$ cat src/rtl/vend_pkg.sv
// Shared constants and state encoding for the vend dispense controller.
package vend_pkg;

  localparam int unsigned CHG_W      = 2;
  localparam int unsigned DIME       = 1;
  localparam int unsigned LOW_THRESH = 3;

  typedef enum logic [2:0] {
    ST_IDLE      = 3'd0,
    ST_LOAD      = 3'd1,
    ST_PAPER     = 3'd2,
    ST_PAPER_REL = 3'd3,
    ST_COIN      = 3'd4,
    ST_COIN_REL  = 3'd5
  } state_e;

endpackage

$ cat src/rtl/vend_evt_fifo.sv
// Pending vend-event FIFO: first-word-fall-through read, registered full/empty.
module vend_evt_fifo
  import vend_pkg::*;
#(
  parameter int unsigned DEPTH = 4,
  parameter int unsigned W     = CHG_W
) (
  input  logic         clk,
  input  logic         rst,
  input  logic         push_i,
  input  logic         pop_i,
  input  logic [W-1:0] wdata_i,
  output logic [W-1:0] rdata_o,
  output logic         full_o,
  output logic         empty_o
);

  localparam int unsigned AW = $clog2(DEPTH);

  logic [W-1:0]  mem_q [DEPTH];
  logic [AW-1:0] wr_ptr_q, rd_ptr_q;
  logic [AW:0]   count_q, count_d;
  logic          full_q, empty_q;
  logic          do_push, do_pop;

  // A push while full is refused even if a pop frees a slot this cycle.
  assign do_push = push_i && !full_q;
  assign do_pop  = pop_i && !empty_q;

  always_comb begin
    count_d = count_q;
    if (do_push && !do_pop) begin
      count_d = count_q + (AW + 1)'(1);
    end else if (!do_push && do_pop) begin
      count_d = count_q - (AW + 1)'(1);
    end
  end

  always_ff @(posedge clk or posedge rst) begin
    if (rst) begin
      wr_ptr_q <= '0;
      rd_ptr_q <= '0;
      count_q  <= '0;
      full_q   <= 1'b0;
      empty_q  <= 1'b1;
    end else begin
      if (do_push) wr_ptr_q <= wr_ptr_q + AW'(1);
      if (do_pop)  rd_ptr_q <= rd_ptr_q + AW'(1);
      count_q <= count_d;
      full_q  <= (count_d == (AW + 1)'(DEPTH));
      empty_q <= (count_d == '0);
    end
  end

  always_ff @(posedge clk) begin
    if (do_push) mem_q[wr_ptr_q] <= wdata_i;
  end

  assign rdata_o = mem_q[rd_ptr_q];
  assign full_o  = full_q;
  assign empty_o = empty_q;

endmodule

$ cat src/rtl/vend_dispense_ctrl.sv
// Turns queued vend events into paper/coin req-ack handshakes and tracks the
// dime inventory with sticky overflow/shortage flags.
module vend_dispense_ctrl
  import vend_pkg::*;
#(
  parameter int unsigned DEPTH     = 4,
  parameter int unsigned CNT_W     = 6,
  parameter int unsigned COIN_INIT = 20
) (
  input  logic             clk,
  input  logic             rst,
  input  logic             vend_valid,
  input  logic [CHG_W-1:0] vend_chg,
  output logic             vend_ready,
  output logic             paper_req,
  input  logic             paper_ack,
  output logic             coin_req,
  input  logic             coin_ack,
  input  logic             reload,
  input  logic [CNT_W-1:0] reload_cnt,
  output logic [CNT_W-1:0] coin_cnt,
  output logic             low_change,
  output logic             busy,
  output logic             ovf_err,
  output logic             short_err
);

  state_e           state_q, state_d;
  logic [CHG_W-1:0] remaining_q, remaining_d, fifo_data;
  logic [CNT_W-1:0] coin_cnt_q, coin_cnt_d;
  logic             paper_req_q, paper_req_d, coin_req_q, coin_req_d;
  logic             ovf_q, ovf_d, short_q, short_d;
  logic             fifo_full, fifo_empty, push, pop;
  logic             coin_take, coin_short;
  state_e           after_rel;

  assign push       = vend_valid && !fifo_full;
  assign pop        = (state_q == ST_LOAD);
  assign coin_take  = (state_q == ST_COIN) && coin_req_q && coin_ack;
  // COIN entered without a request means the inventory was empty on entry.
  assign coin_short = (state_q == ST_COIN) && !coin_req_q;
  assign after_rel  = fifo_empty ? ST_IDLE : ST_LOAD;

  vend_evt_fifo #(.DEPTH(DEPTH), .W(CHG_W)) u_fifo (
    .clk     (clk),
    .rst     (rst),
    .push_i  (push),
    .pop_i   (pop),
    .wdata_i (vend_chg),
    .rdata_o (fifo_data),
    .full_o  (fifo_full),
    .empty_o (fifo_empty)
  );

  always_ff @(posedge clk or posedge rst) begin
    if (rst) state_q <= ST_IDLE;
    else     state_q <= state_d;
  end

  always_comb begin
    state_d = state_q;
    unique case (state_q)
      ST_IDLE:      if (!fifo_empty) state_d = ST_LOAD;
      ST_LOAD:      state_d = ST_PAPER;
      ST_PAPER:     if (paper_ack) state_d = ST_PAPER_REL;
      ST_PAPER_REL: if (!paper_ack) state_d = (remaining_q != '0) ? ST_COIN : after_rel;
      ST_COIN: begin
        if (coin_short)    state_d = ST_IDLE;
        else if (coin_ack) state_d = ST_COIN_REL;
      end
      ST_COIN_REL:  if (!coin_ack) state_d = (remaining_q != '0) ? ST_COIN : after_rel;
      default:      state_d = ST_IDLE;
    endcase
  end

  // Requests are registered from the next state; coin_req is decided once on COIN entry.
  always_comb begin
    paper_req_d = (state_d == ST_PAPER);
    coin_req_d  = 1'b0;
    if (state_d == ST_COIN) begin
      coin_req_d = (state_q == ST_COIN) ? coin_req_q : (coin_cnt_d != '0);
    end
  end

  always_comb begin
    remaining_d = remaining_q;
    if (pop)             remaining_d = fifo_data;
    else if (coin_take)  remaining_d = remaining_q - CHG_W'(1);
    else if (coin_short) remaining_d = '0;

    coin_cnt_d = coin_cnt_q;
    if (reload && coin_take) begin
      coin_cnt_d = (reload_cnt == '0) ? '0 : reload_cnt - CNT_W'(DIME);
    end else if (reload) begin
      coin_cnt_d = reload_cnt;
    end else if (coin_take && coin_cnt_q != '0) begin
      coin_cnt_d = coin_cnt_q - CNT_W'(DIME);
    end

    ovf_d   = ovf_q || (vend_valid && fifo_full);
    short_d = short_q || coin_short;
  end

  always_ff @(posedge clk or posedge rst) begin
    if (rst) begin
      remaining_q <= '0;
      coin_cnt_q  <= CNT_W'(COIN_INIT);
      paper_req_q <= 1'b0;
      coin_req_q  <= 1'b0;
      ovf_q       <= 1'b0;
      short_q     <= 1'b0;
    end else begin
      remaining_q <= remaining_d;
      coin_cnt_q  <= coin_cnt_d;
      paper_req_q <= paper_req_d;
      coin_req_q  <= coin_req_d;
      ovf_q       <= ovf_d;
      short_q     <= short_d;
    end
  end

  assign vend_ready = !fifo_full;
  assign paper_req  = paper_req_q;
  assign coin_req   = coin_req_q;
  assign coin_cnt   = coin_cnt_q;
  assign low_change = (coin_cnt_q < CNT_W'(LOW_THRESH));
  assign busy       = (state_q != ST_IDLE) || !fifo_empty;
  assign ovf_err    = ovf_q;
  assign short_err  = short_q;

endmodule

$ cat config.mk
export PLATFORM = asap7
export DESIGN_NAME = vend_dispense_ctrl
export DESIGN_NICKNAME = d
export VERILOG_FILES = /design/src/rtl/vend_pkg.sv /design/src/rtl/vend_evt_fifo.sv /design/src/rtl/vend_dispense_ctrl.sv
export SDC_FILE = /design/constraint.sdc
export NUM_CORES = 1
export LEC_CHECK = 0
export ABC_AREA = 1
export BUFFER_PORTS_ARGS = -buffer_cell BUFx2_ASAP7_75t_R
export CORE_AREA = 1 1 9.2 9.4
export CORNER = TC
export CTS_CLUSTER_SIZE = 40
export DETAILED_ROUTE_END_ITERATION = 8
export DIE_AREA = 0 0 10.2 10.4
export HOLD_SLACK_MARGIN = 2.0
export MAX_ROUTING_LAYER = M5
export PLACE_DENSITY = 0.7
export SLEW_MARGIN = 20
export SYNTH_ARGS = -nofsm -noshare
export SYNTH_HDL_FRONTEND = slang
export SYNTH_SLANG_ARGS = --single-unit
$ cat constraint.sdc
# times in ps, capacitances in fF
create_clock -name clk -period 400 [get_ports clk]
set_input_delay 40 -clock clk [delete_from_list [all_inputs] [get_ports clk]]
set_output_delay 40 -clock clk [all_outputs]
set_load 5 [all_outputs]
# [After elaboration in Yosys (flattened, before gate mapping)]
# Memory sizes are Yosys's and may differ from the RTL's.
# Cells that the tools add are included.
# Widths: inputs -> output; s select.
[classes] eq_ne=9 n_shift=0 n_mux=22 addsub=7 n_mul=0 reduce_logical=27 bitwise=0 n_div=0 order_cmp=1
[ops] op="$mux 3" n=9
[ops] op="$mux 6" n=4
[ops] op="$pmux 3 s6" n=1
[ops] op="$eq 3x3->1 const B" n=4
[ops] op="$reduce_bool 6->1" n=2
[ops] op="$sub 6x1->6 const B" n=2
[ops] op="$logic_and 1x1->1" n=11
[ops] op="$eq 3x2->1 const B" n=3
[ops] op="$logic_not 3->1" n=2
[ops] op="$logic_not 6->1" n=1
[ops] op="$lt 6x2->1 const B" n=1
[ops] op="$mux 2" n=3
[ops] op="$reduce_bool 3->1" n=2
[ops] op="$logic_not 1->1" n=5
[ops] op="$mux 1" n=5
[ops] op="$add 2x1->2 const B" n=2
[ops] op="$add 3x1->3 const B" n=1
[ops] op="$eq 3x1->1 const B" n=1
[ops] op="$logic_or 1x1->1" n=3
[ops] op="$sub 3x1->3 const B" n=1
[ops] op="$ne 2x2->1 const B" n=1
[ops] op="$reduce_bool 2->1" n=1
[ops] op="$sub 2x1->2 const B" n=1
[word_totals] wordCells=79 mem_bits_rw=8 latch_bits=0 input_bits=14 rom_bits=0 register_bits=24 mem_count=1
[memory_table] name="u_fifo.mem_q" depth=4 word_bits=2 rd=1 rd_ports_with_merged_regs=0 write_ports=1 line="vend_evt_fifo.sv:20" rtl="logic [W-1:0] mem_q [DEPTH];"

# [Longest topological paths before layout]
# Gate-level depths: netlist (run 1).
[logic_depth] ltp_word=10 mapped_depth=11 mapped_depth_nobuf=11

# [Modules after synthesis]
# A second synthesis (run 1) with hierarchy kept.
[unflattened] cells_unflattened=251 hier_area_um2=32.557
[modules_own_cells] module="vend_dispense_ctrl" n_inst=1 seq_area_each_um2=5.686 area_each_um2=19.654 cells_per_inst=162
[modules_own_cells] module="vend_evt_fifo" n_inst=1 seq_area_each_um2=5.745 area_each_um2=12.903 cells_per_inst=89

# [Worst setup path after synthesis (run 1)]
# No wires, ideal clock.
[synth_timing] path_type="reg2reg" from="reg state_q[1]" to="reg coin_req_q (netlist: coin_req)" arrival_time_ps=277.4 slack_ps=99.1 path_stages_with_launch=11 t_required_ps=376.5 synth_period_minus_slack_ps=300.9 path_buffers=0 path_cell_list="DFFASRHQNx1 > NAND2x2 > NOR2x2 > NAND3x2 > NOR2x2 > NAND2x2 > AND2x4 > OAI21x1 > NAND2x2 > NOR2x2 > AOI21x1"
[synth_via] elab_chain_cells=10
[synth_rtl] element="start: declaration" line="vend_dispense_ctrl.sv:28" rtl="state_e state_q, state_d;"
[synth_rtl] element="start signal: assignment" line="vend_dispense_ctrl.sv:57" rtl="else state_q <= state_d;"
[synth_rtl] element="$eq 3x3->1 *" line="vend_dispense_ctrl.sv:39" rtl="assign coin_take = (state_q == ST_COIN) && coin_req_q && coin_ack;"
[synth_rtl] element="$logic_and 1x1->1 * (2 in a row)" line="vend_dispense_ctrl.sv:39"
[synth_rtl] element="$logic_and 1x1->1" line="vend_dispense_ctrl.sv:96" rtl="end else if (coin_take && coin_cnt_q != '0) begin"
[synth_rtl] element="$mux 6" line="vend_dispense_ctrl.sv:96"
[synth_rtl] element="$mux 6" line="vend_dispense_ctrl.sv:94" rtl="end else if (reload) begin"
[synth_rtl] element="$mux 6 *" line="vend_dispense_ctrl.sv:92" rtl="if (reload && coin_take) begin"
[synth_rtl] element="via coin_cnt_d[1]" line="vend_dispense_ctrl.sv:30" rtl="logic [CNT_W-1:0] coin_cnt_q, coin_cnt_d;"
[synth_rtl] element="$reduce_bool 6->1 *" line="vend_dispense_ctrl.sv:81" rtl="coin_req_d = (state_q == ST_COIN) ? coin_req_q : (coin_cnt_d != '0);"
[synth_rtl] element="$mux 1 *" line="vend_dispense_ctrl.sv:81"
[synth_rtl] element="$mux 1 *" line="vend_dispense_ctrl.sv:80" rtl="if (state_d == ST_COIN) begin"
[synth_rtl] element="end signal: assignment" line="vend_dispense_ctrl.sv:116" rtl="coin_req_q <= coin_req_d;"
[synth_rtl] element="end: declaration" line="vend_dispense_ctrl.sv:31" rtl="logic paper_req_q, paper_req_d, coin_req_q, coin_req_d;"
# Mark *: on every way through the listed nets, which the timed path passes. The rest lies on a longest branch. The select of a mux whose other input is x is not followed.
# A chain may end at the register's enable or synchronous reset.

# [Worst setup path in the final report (run 1)]
# Same ends and word-level chain as after synthesis.

==> results.json, run 1 <==
{
  "wire_per_inst_um": 1.44,
  "yosysMostFrequentCell": "INVx1",
  "row_count": 30,
  "placed_cells": 338,
  "cap_violations": 0,
  "grt_remaining_overflow": 0,
  "peakVddDrop_v": 0.00307,
  "cts_tree": "done",
  "status": "completed",
  "drive_gt1_frac": 0.273,
  "grt_pass1_wl_um": 826,
  "nets": 299,
  "grt_max_degree": 16,
  "ys_seq_area_frac": 0.379,
  "synth_seq_cells": 32,
  "drt_iter0_drc": 21,
  "clock_latency_ps": 52,
  "synth_warnings": 1,
  "setup_viol": 0,
  "io_pins": 27,
  "routed_wl_um": 497,
  "arrival_ps": 357,
  "post-cts-setup-buffers": 0,
  "crit_fanout": 10,
  "die_w_um": 10.2,
  "fin_cells": 346,
  "dp_hpwl_um": 410,
  "setup_ws_ps": 76.7,
  "diodes": 0,
  "worst_pin_slew_ps": 138,
  "hold_viol_final": 0,
  "hp-class": "input port to flip-flop",
  "start_util": 0.456,
  "cts_hold_buf": 0,
  "synth_top_area_cell": "DFFASRHQNx1",
  "leakagePower_nw": 23.9,
  "synth_top_area_frac": 0.302,
  "drc_errors": 0,
  "fin_crit_sh": 0.808,
  "cp.buffers_inverters": 0,
  "syn_area_um2": 30.1,
  "gp_congestion": 0.607,
  "power_density_mw_per_mm2": 13800,
  "slew_headroom": 0.569,
  "fin_skew_ps": 5.25,
  "top_layer_used": "M5",
  "root_buffer": "BUFx2",
  "cts_resized": 0,
  "area_delta_synth_final_pct": 18.8,
  "synth.distinct_cells": 28,
  "vias_per_cell": 5.80,
  "wl_m2_um": 213,
  "critPathRequiredTime_ps": 433,
  "clock_path_buffers": 2,
  "num_vias": 2007,
  "synth_area_per_cell_um2": 0.131,
  "cp_slowest_cell": "DFFASRHQNx1",
  "cts_sinks": 32,
  "route.m4.wl_um": 30,
  "cts_max_level": 2,
  "final.min_clock_period_ps": 323,
  "synthTopCellsByArea": "DFFASRHQNx1 30%, DFFHQNx1 7.7%, NAND2x1 7.5%",
  "reg2reg_depth": 10,
  "path_clk_slew_ps": 32,
  "synthArstFlopShare": 0.750,
  "tns_ps": 0,
  "grt_usage": 0.0779,
  "hold_depth": 2,
  "crit_path_start_kind": "flip-flop",
  "cp_cell_sequence": "NAND2x2 -> NOR2x2 -> NAND3x2 -> NOR2x2 -> NAND2x2 -> AND2x4 -> OAI21x1 -> NAND2x2 -> NOR2x2 -> AOI21x1",
  "ant_nets": 0,
  "setup.worst_path.class": "flip-flop to flip-flop",
  "cp.depth": 10,
  "cp_top_family": "simple AND/OR/NAND/NOR gates",
  "synthFlopType": "DFFASRHQNx1",
  "netlist_instances": 230,
  "dieArea_um2": 106,
  "crit_path_end_kind": "flip-flop",
  "cts_made_buffers": 5,
  "fmax_mhz": 3090,
  "critPathMaxStageDelay_ps": 86,
  "grt_pass1_vias": 1887,
  "synth_common_cells": "38 x INVx1, 26 x NAND2x1, 24 x DFFASRHQNx1",
  "core_area_um2": 66.0,
  "dr.pass1.iters": 4,
  "portBuffers": 26,
  "dp_slack_ps": 78.9,
  "fp.dieH_um": 10.4,
  "rsz0062_at_grt": "false",
  "fin_total_pwr_uw": 494,
  "dr_wl_m3_um": 237,
  "slew_viol_final": 0
}
## registers in the layout, summed over array words and instances, names as in the netlist
signal           flops
coin_cnt             6
coin_req             1
ovf_err              1
paper_req            1
remaining_q          2
short_err            1
state_q              3
u_fifo.count_q       3
u_fifo.empty_o       1
u_fifo.full_o        1
u_fifo.mem_q         8
u_fifo.rd_ptr_q      2
u_fifo.wr_ptr_q      2
## logic make-up after synthesis
family / count (synthesis) / share of synthesized area
buffers and inverters: 43 / 0.0663
xor gates and xnor gates: 11 / 0.0585
and+or+nand+nor: 93 / 0.321
other: 1 / 0.00145
DFF: 32 / 0.379
AOI/OAI and AO/OA: 50 / 0.174
## stage by stage
stage / cell area, µm² / hold slack, ps / utilization
finish: 35.8 / 6.42 / 0.542
global route: 35.8 / 3.96 / 0.542
CTS: 35.8 / 4.84 / 0.542
detailed placement: 34.7 / 64.7 / 0.526
global placement: 34.7 / 65.4 / 0.526
floorplan: 31.1 / 47.2 / -
## placed cells by master (no fill, tap or decap), drive strengths merged
cell | synthesis | routed
NOR2 | 20 | 20
AO21 | 17 | 17
AND3 | 11 | 11
NOR3 | 3 | 3
AND2 | 8 | 8
AOI21 | 9 | 9
TIEHI | 1 | 24
OAI21 | 10 | 10
XOR2 | 10 | 10
BUF | 2 | 34
NAND3 | 8 | 8
OR3 | 13 | 13
NAND2 | 30 | 30
AO22 | 1 | 1
DFFASRHQN | 24 | 24
INV | 41 | 42
AOI22 | 1 | 1
XNOR2 | 1 | 1
OA211 | 2 | 2
OA21 | 10 | 10
DFFHQN | 8 | 8
## path summary, 6_finish.rpt
path | start | to | slack [ps]
setup / recovery | state_q[1] | coin_req | 77
hold / removal | vend_valid | ovf_err | 6
setup reg to reg | state_q[1] | coin_req | 77
hold reg to reg | u_fifo.mem_q[1][0] | u_fifo.mem_q[1][0] | 64
max in group asynchronous | rst | short_err | 304
min in group asynchronous | rst | u_fifo.wr_ptr_q[1] | 12
## final cells by class
class                           instances  area [µm²]
Tap cell                               60        1.75
Sequential cell                        32        11.4
Multi-Input combinational cell        154        16.7
Timing Repair Buffer                   27        1.98
Inverter                               41        1.85
Clock inverter                          1      0.0729
Clock buffer                            7        1.01
Fill cell                             354        30.2
Tie cell                               24        1.05
## routing by layer
layer / track usage / vias to the layer above
M1: - / 818
M3: 0.112 / 78
M2: 0.148 / 1084
M7: - / -
M4: 0.0208 / 27
M5: 0.0137 / 0
M6: - / 0
## power by group
| group | leakage [nW] | internal, mW | switching [mW] | total [mW] |
|---|---|---|---|---|
| clock network | 1.44 | 0.0489 | 0.0346 | 0.0835 |
| registers | 6.03 | 0.148 | 0.0382 | 0.187 |
| logic | 16.4 | 0.105 | 0.119 | 0.224 |
| total | 23.9 | 0.302 | 0.191 | 0.494 |
## worst register-to-register path, delay by kind of cell (launching register included)
kind	cells	stage delay, ps
flops	1	86
compound gates	2	24
simple gates	8	196
No activity file was read; power rests on OpenSTA's default activity.
==> inputs of run 2 (changes only) <==
--- a/config.mk
+++ b/config.mk
@@ -14,7 +14,7 @@
 export DIE_AREA = 0 0 10.2 10.4
 export HOLD_SLACK_MARGIN = 2.0
 export MAX_ROUTING_LAYER = M5
-export PLACE_DENSITY = 0.7
+export PLACE_DENSITY = 0.73
 export SLEW_MARGIN = 20
 export SYNTH_ARGS = -nofsm -noshare
 export SYNTH_HDL_FRONTEND = slang
==> constraint.sdc (replaced) <==
# times in ps, capacitances in fF
create_clock -name clk -period 285 [get_ports clk]
set_input_delay 28.5 -clock clk [delete_from_list [all_inputs] [get_ports clk]]
set_output_delay 28.5 -clock clk [all_outputs]
set_load 5 [all_outputs]
==> run 2 against run 1 <==
  * The flow now finishes with violations (negative setup slack)
  * First-iteration DRC count grew 48%
  * Wire length rose by 10%
  * Die area unchanged
  * Critical path depth stayed put
  * Sequential power rose by 36%
  * Non-clock buffer count increased by 40
  * Maximum frequency increased by 12%
  * Register-to-register slack got worse by 80 ps
  * Cell count increased by 12%
  * Clock-buffer cell count is the same
  * Critical path type unchanged
==> results.json, run 2 (synthesis gave the netlist of run 1 again) <==
{
  "status": "complete, but fails checks",
  "failed_checks": "negative setup slack",
  "tns_ps": -5.78,
  "hp-class": "input port to flip-flop",
  "num_vias": 2162,
  "portBuffers": 26,
  "fmax_mhz": 3460,
  "crit_path_end_kind": "flip-flop",
  "start_util": 0.456,
  "fin_total_pwr_uw": 724,
  "nets": 339,
  "cts_tree": "done",
  "clock_latency_ps": 51,
  "fin_skew_ps": 3.91,
  "grt_remaining_overflow": 0,
  "root_buffer": "BUFx2",
  "setup_ws_ps": -3.67,
  "crit_path_start_kind": "flip-flop",
  "ant_nets": 0,
  "vias_per_cell": 5.60,
  "setup.worst_path.class": "flip-flop to flip-flop",
  "leakagePower_nw": 29.9,
  "diodes": 0,
  "place_area_um2": 37.3,
  "cts_made_buffers": 5,
  "dieArea_um2": 106,
  "setup_viol": 2,
  "clock_path_buffers": 2,
  "fp.dieH_um": 10.4,
  "row_count": 30,
  "worst_pin_slew_ps": 130,
  "hold_viol_final": 0,
  "grt_pass1_vias": 2119,
  "grt_max_degree": 14,
  "final_cell_mix": "37 x INVx1, 36 x BUFx2, 33 x BUFx3, 25 x NAND2x1",
  "grt_usage": 0.0871,
  "core_area_um2": 66.0,
  "drive_gt1_frac": 0.380,
  "largest_register_ffs": 8,
  "area_delta_synth_final_pct": 31.3,
  "grt_pass1_wl_um": 909,
  "fin_crit_sh": 1.01,
  "peakVddDrop_v": 0.00378,
  "rsz0062_at_grt": "true",
  "final_common_cell": "INVx1",
  "slew_viol_final": 0,
  "gp_congestion": 0.591,
  "critPathRequiredTime_ps": 319,
  "top_register": "u_fifo.mem_q",
  "power_density_mw_per_mm2": 18300,
  "cap_violations": 0,
  "path_clk_slew_ps": 31,
  "drc_errors": 0,
  "crit_fanout": 5,
  "cts_max_level": 2,
  "final.min_clock_period_ps": 289,
  "dp_slack_ps": -6.61,
  "final_area_um2": 39.6,
  "io_pins": 27,
  "arrival_ps": 323,
  "routed_wl_um": 549,
  "slew_headroom": 0.592,
  "dr.pass1.iters": 3,
  "die_w_um": 10.2,
  "drt_iter0_drc": 31,
  "dp_hpwl_um": 438,
  "cts_sinks": 32,
  "wire_per_inst_um": 1.42
}
-- run 2: routing by layer --
layer,routed length (µm),track usage,up-vias
M1,-,-,898
M2,197,0.137,1169
M3,295,0.145,78
M4,37,0.0197,17
M5,18,0.0216,0
M6,0,-,0
M7,0,-,-
-- run 2: final timing paths --
| kind | depth (start not counted) | startpoint | slack, ps | endpoint |
|---|---|---|---|---|
| setup / recovery | 10 | state_q[1] | -4 | coin_req |
| hold / removal | 3 | vend_valid | 12 | ovf_err |
| setup reg to reg | 10 | state_q[1] | -4 | coin_req |
| hold reg to reg | 2 | u_fifo.mem_q[2][0] | 65 | u_fifo.mem_q[2][0] |
| max in group asynchronous | 4 | rst | 185 | remaining_q[0] |
| min in group asynchronous | 3 | rst | 19 | u_fifo.count_q[2] |
-- run 2: final cells by class --
| type | count | area (µm²) |
|---|---|---|
| Tap cell | 60 | 1.75 |
| Clock inverter | 1 | 0.0729 |
| Tie cell | 24 | 1.05 |
| Inverter | 41 | 1.87 |
| Fill cell | 349 | 26.5 |
| Clock buffer | 7 | 0.642 |
| Sequential cell | 32 | 11.4 |
| Multi-Input combinational cell | 154 | 17.1 |
| Timing Repair Buffer | 67 | 5.66 |
-- run 2: metrics by stage --
| step | hold WS, ps | util | instances |
|---|---|---|---|
| global route | 6.64 | 0.599 | 386 |
| CTS | 9.12 | 0.592 | 384 |
| global placement | 54.8 | 0.565 | 366 |
| detailed placement | 55.9 | 0.565 | 366 |
| floorplan | 35.7 | - | 253 |
| finish | 11.7 | 0.599 | 386 |
-- run 2: what timing repair did --
item,CTS,global route
setup endpoints to repair,2,4
setup buffers,6,2
pin swaps,12,12
hold endpoints to repair,18,0
resized for setup,2,4
hold buffers,4,0
-- run 2: power breakdown --
part | switching (mW) | total, mW | internal [mW]
Sequential | 0.0469 | 0.255 | 0.208
Combinational | 0.192 | 0.385 | 0.192
Clock | 0.0465 | 0.0838 | 0.0373
Total | 0.286 | 0.724 | 0.438
-- run 2: worst max-delay path, cell delays in order, from the launching register on --
cell	delay (ps)
DFFASRHQNx1	82
NAND2x2	28
NOR2x2	18
NAND3x2	23
BUFx6f	25
OAI21x1	10
NAND2x1	18
NOR2x1	15
NAND3x1	22
NOR2x2	16
AOI21x1	12
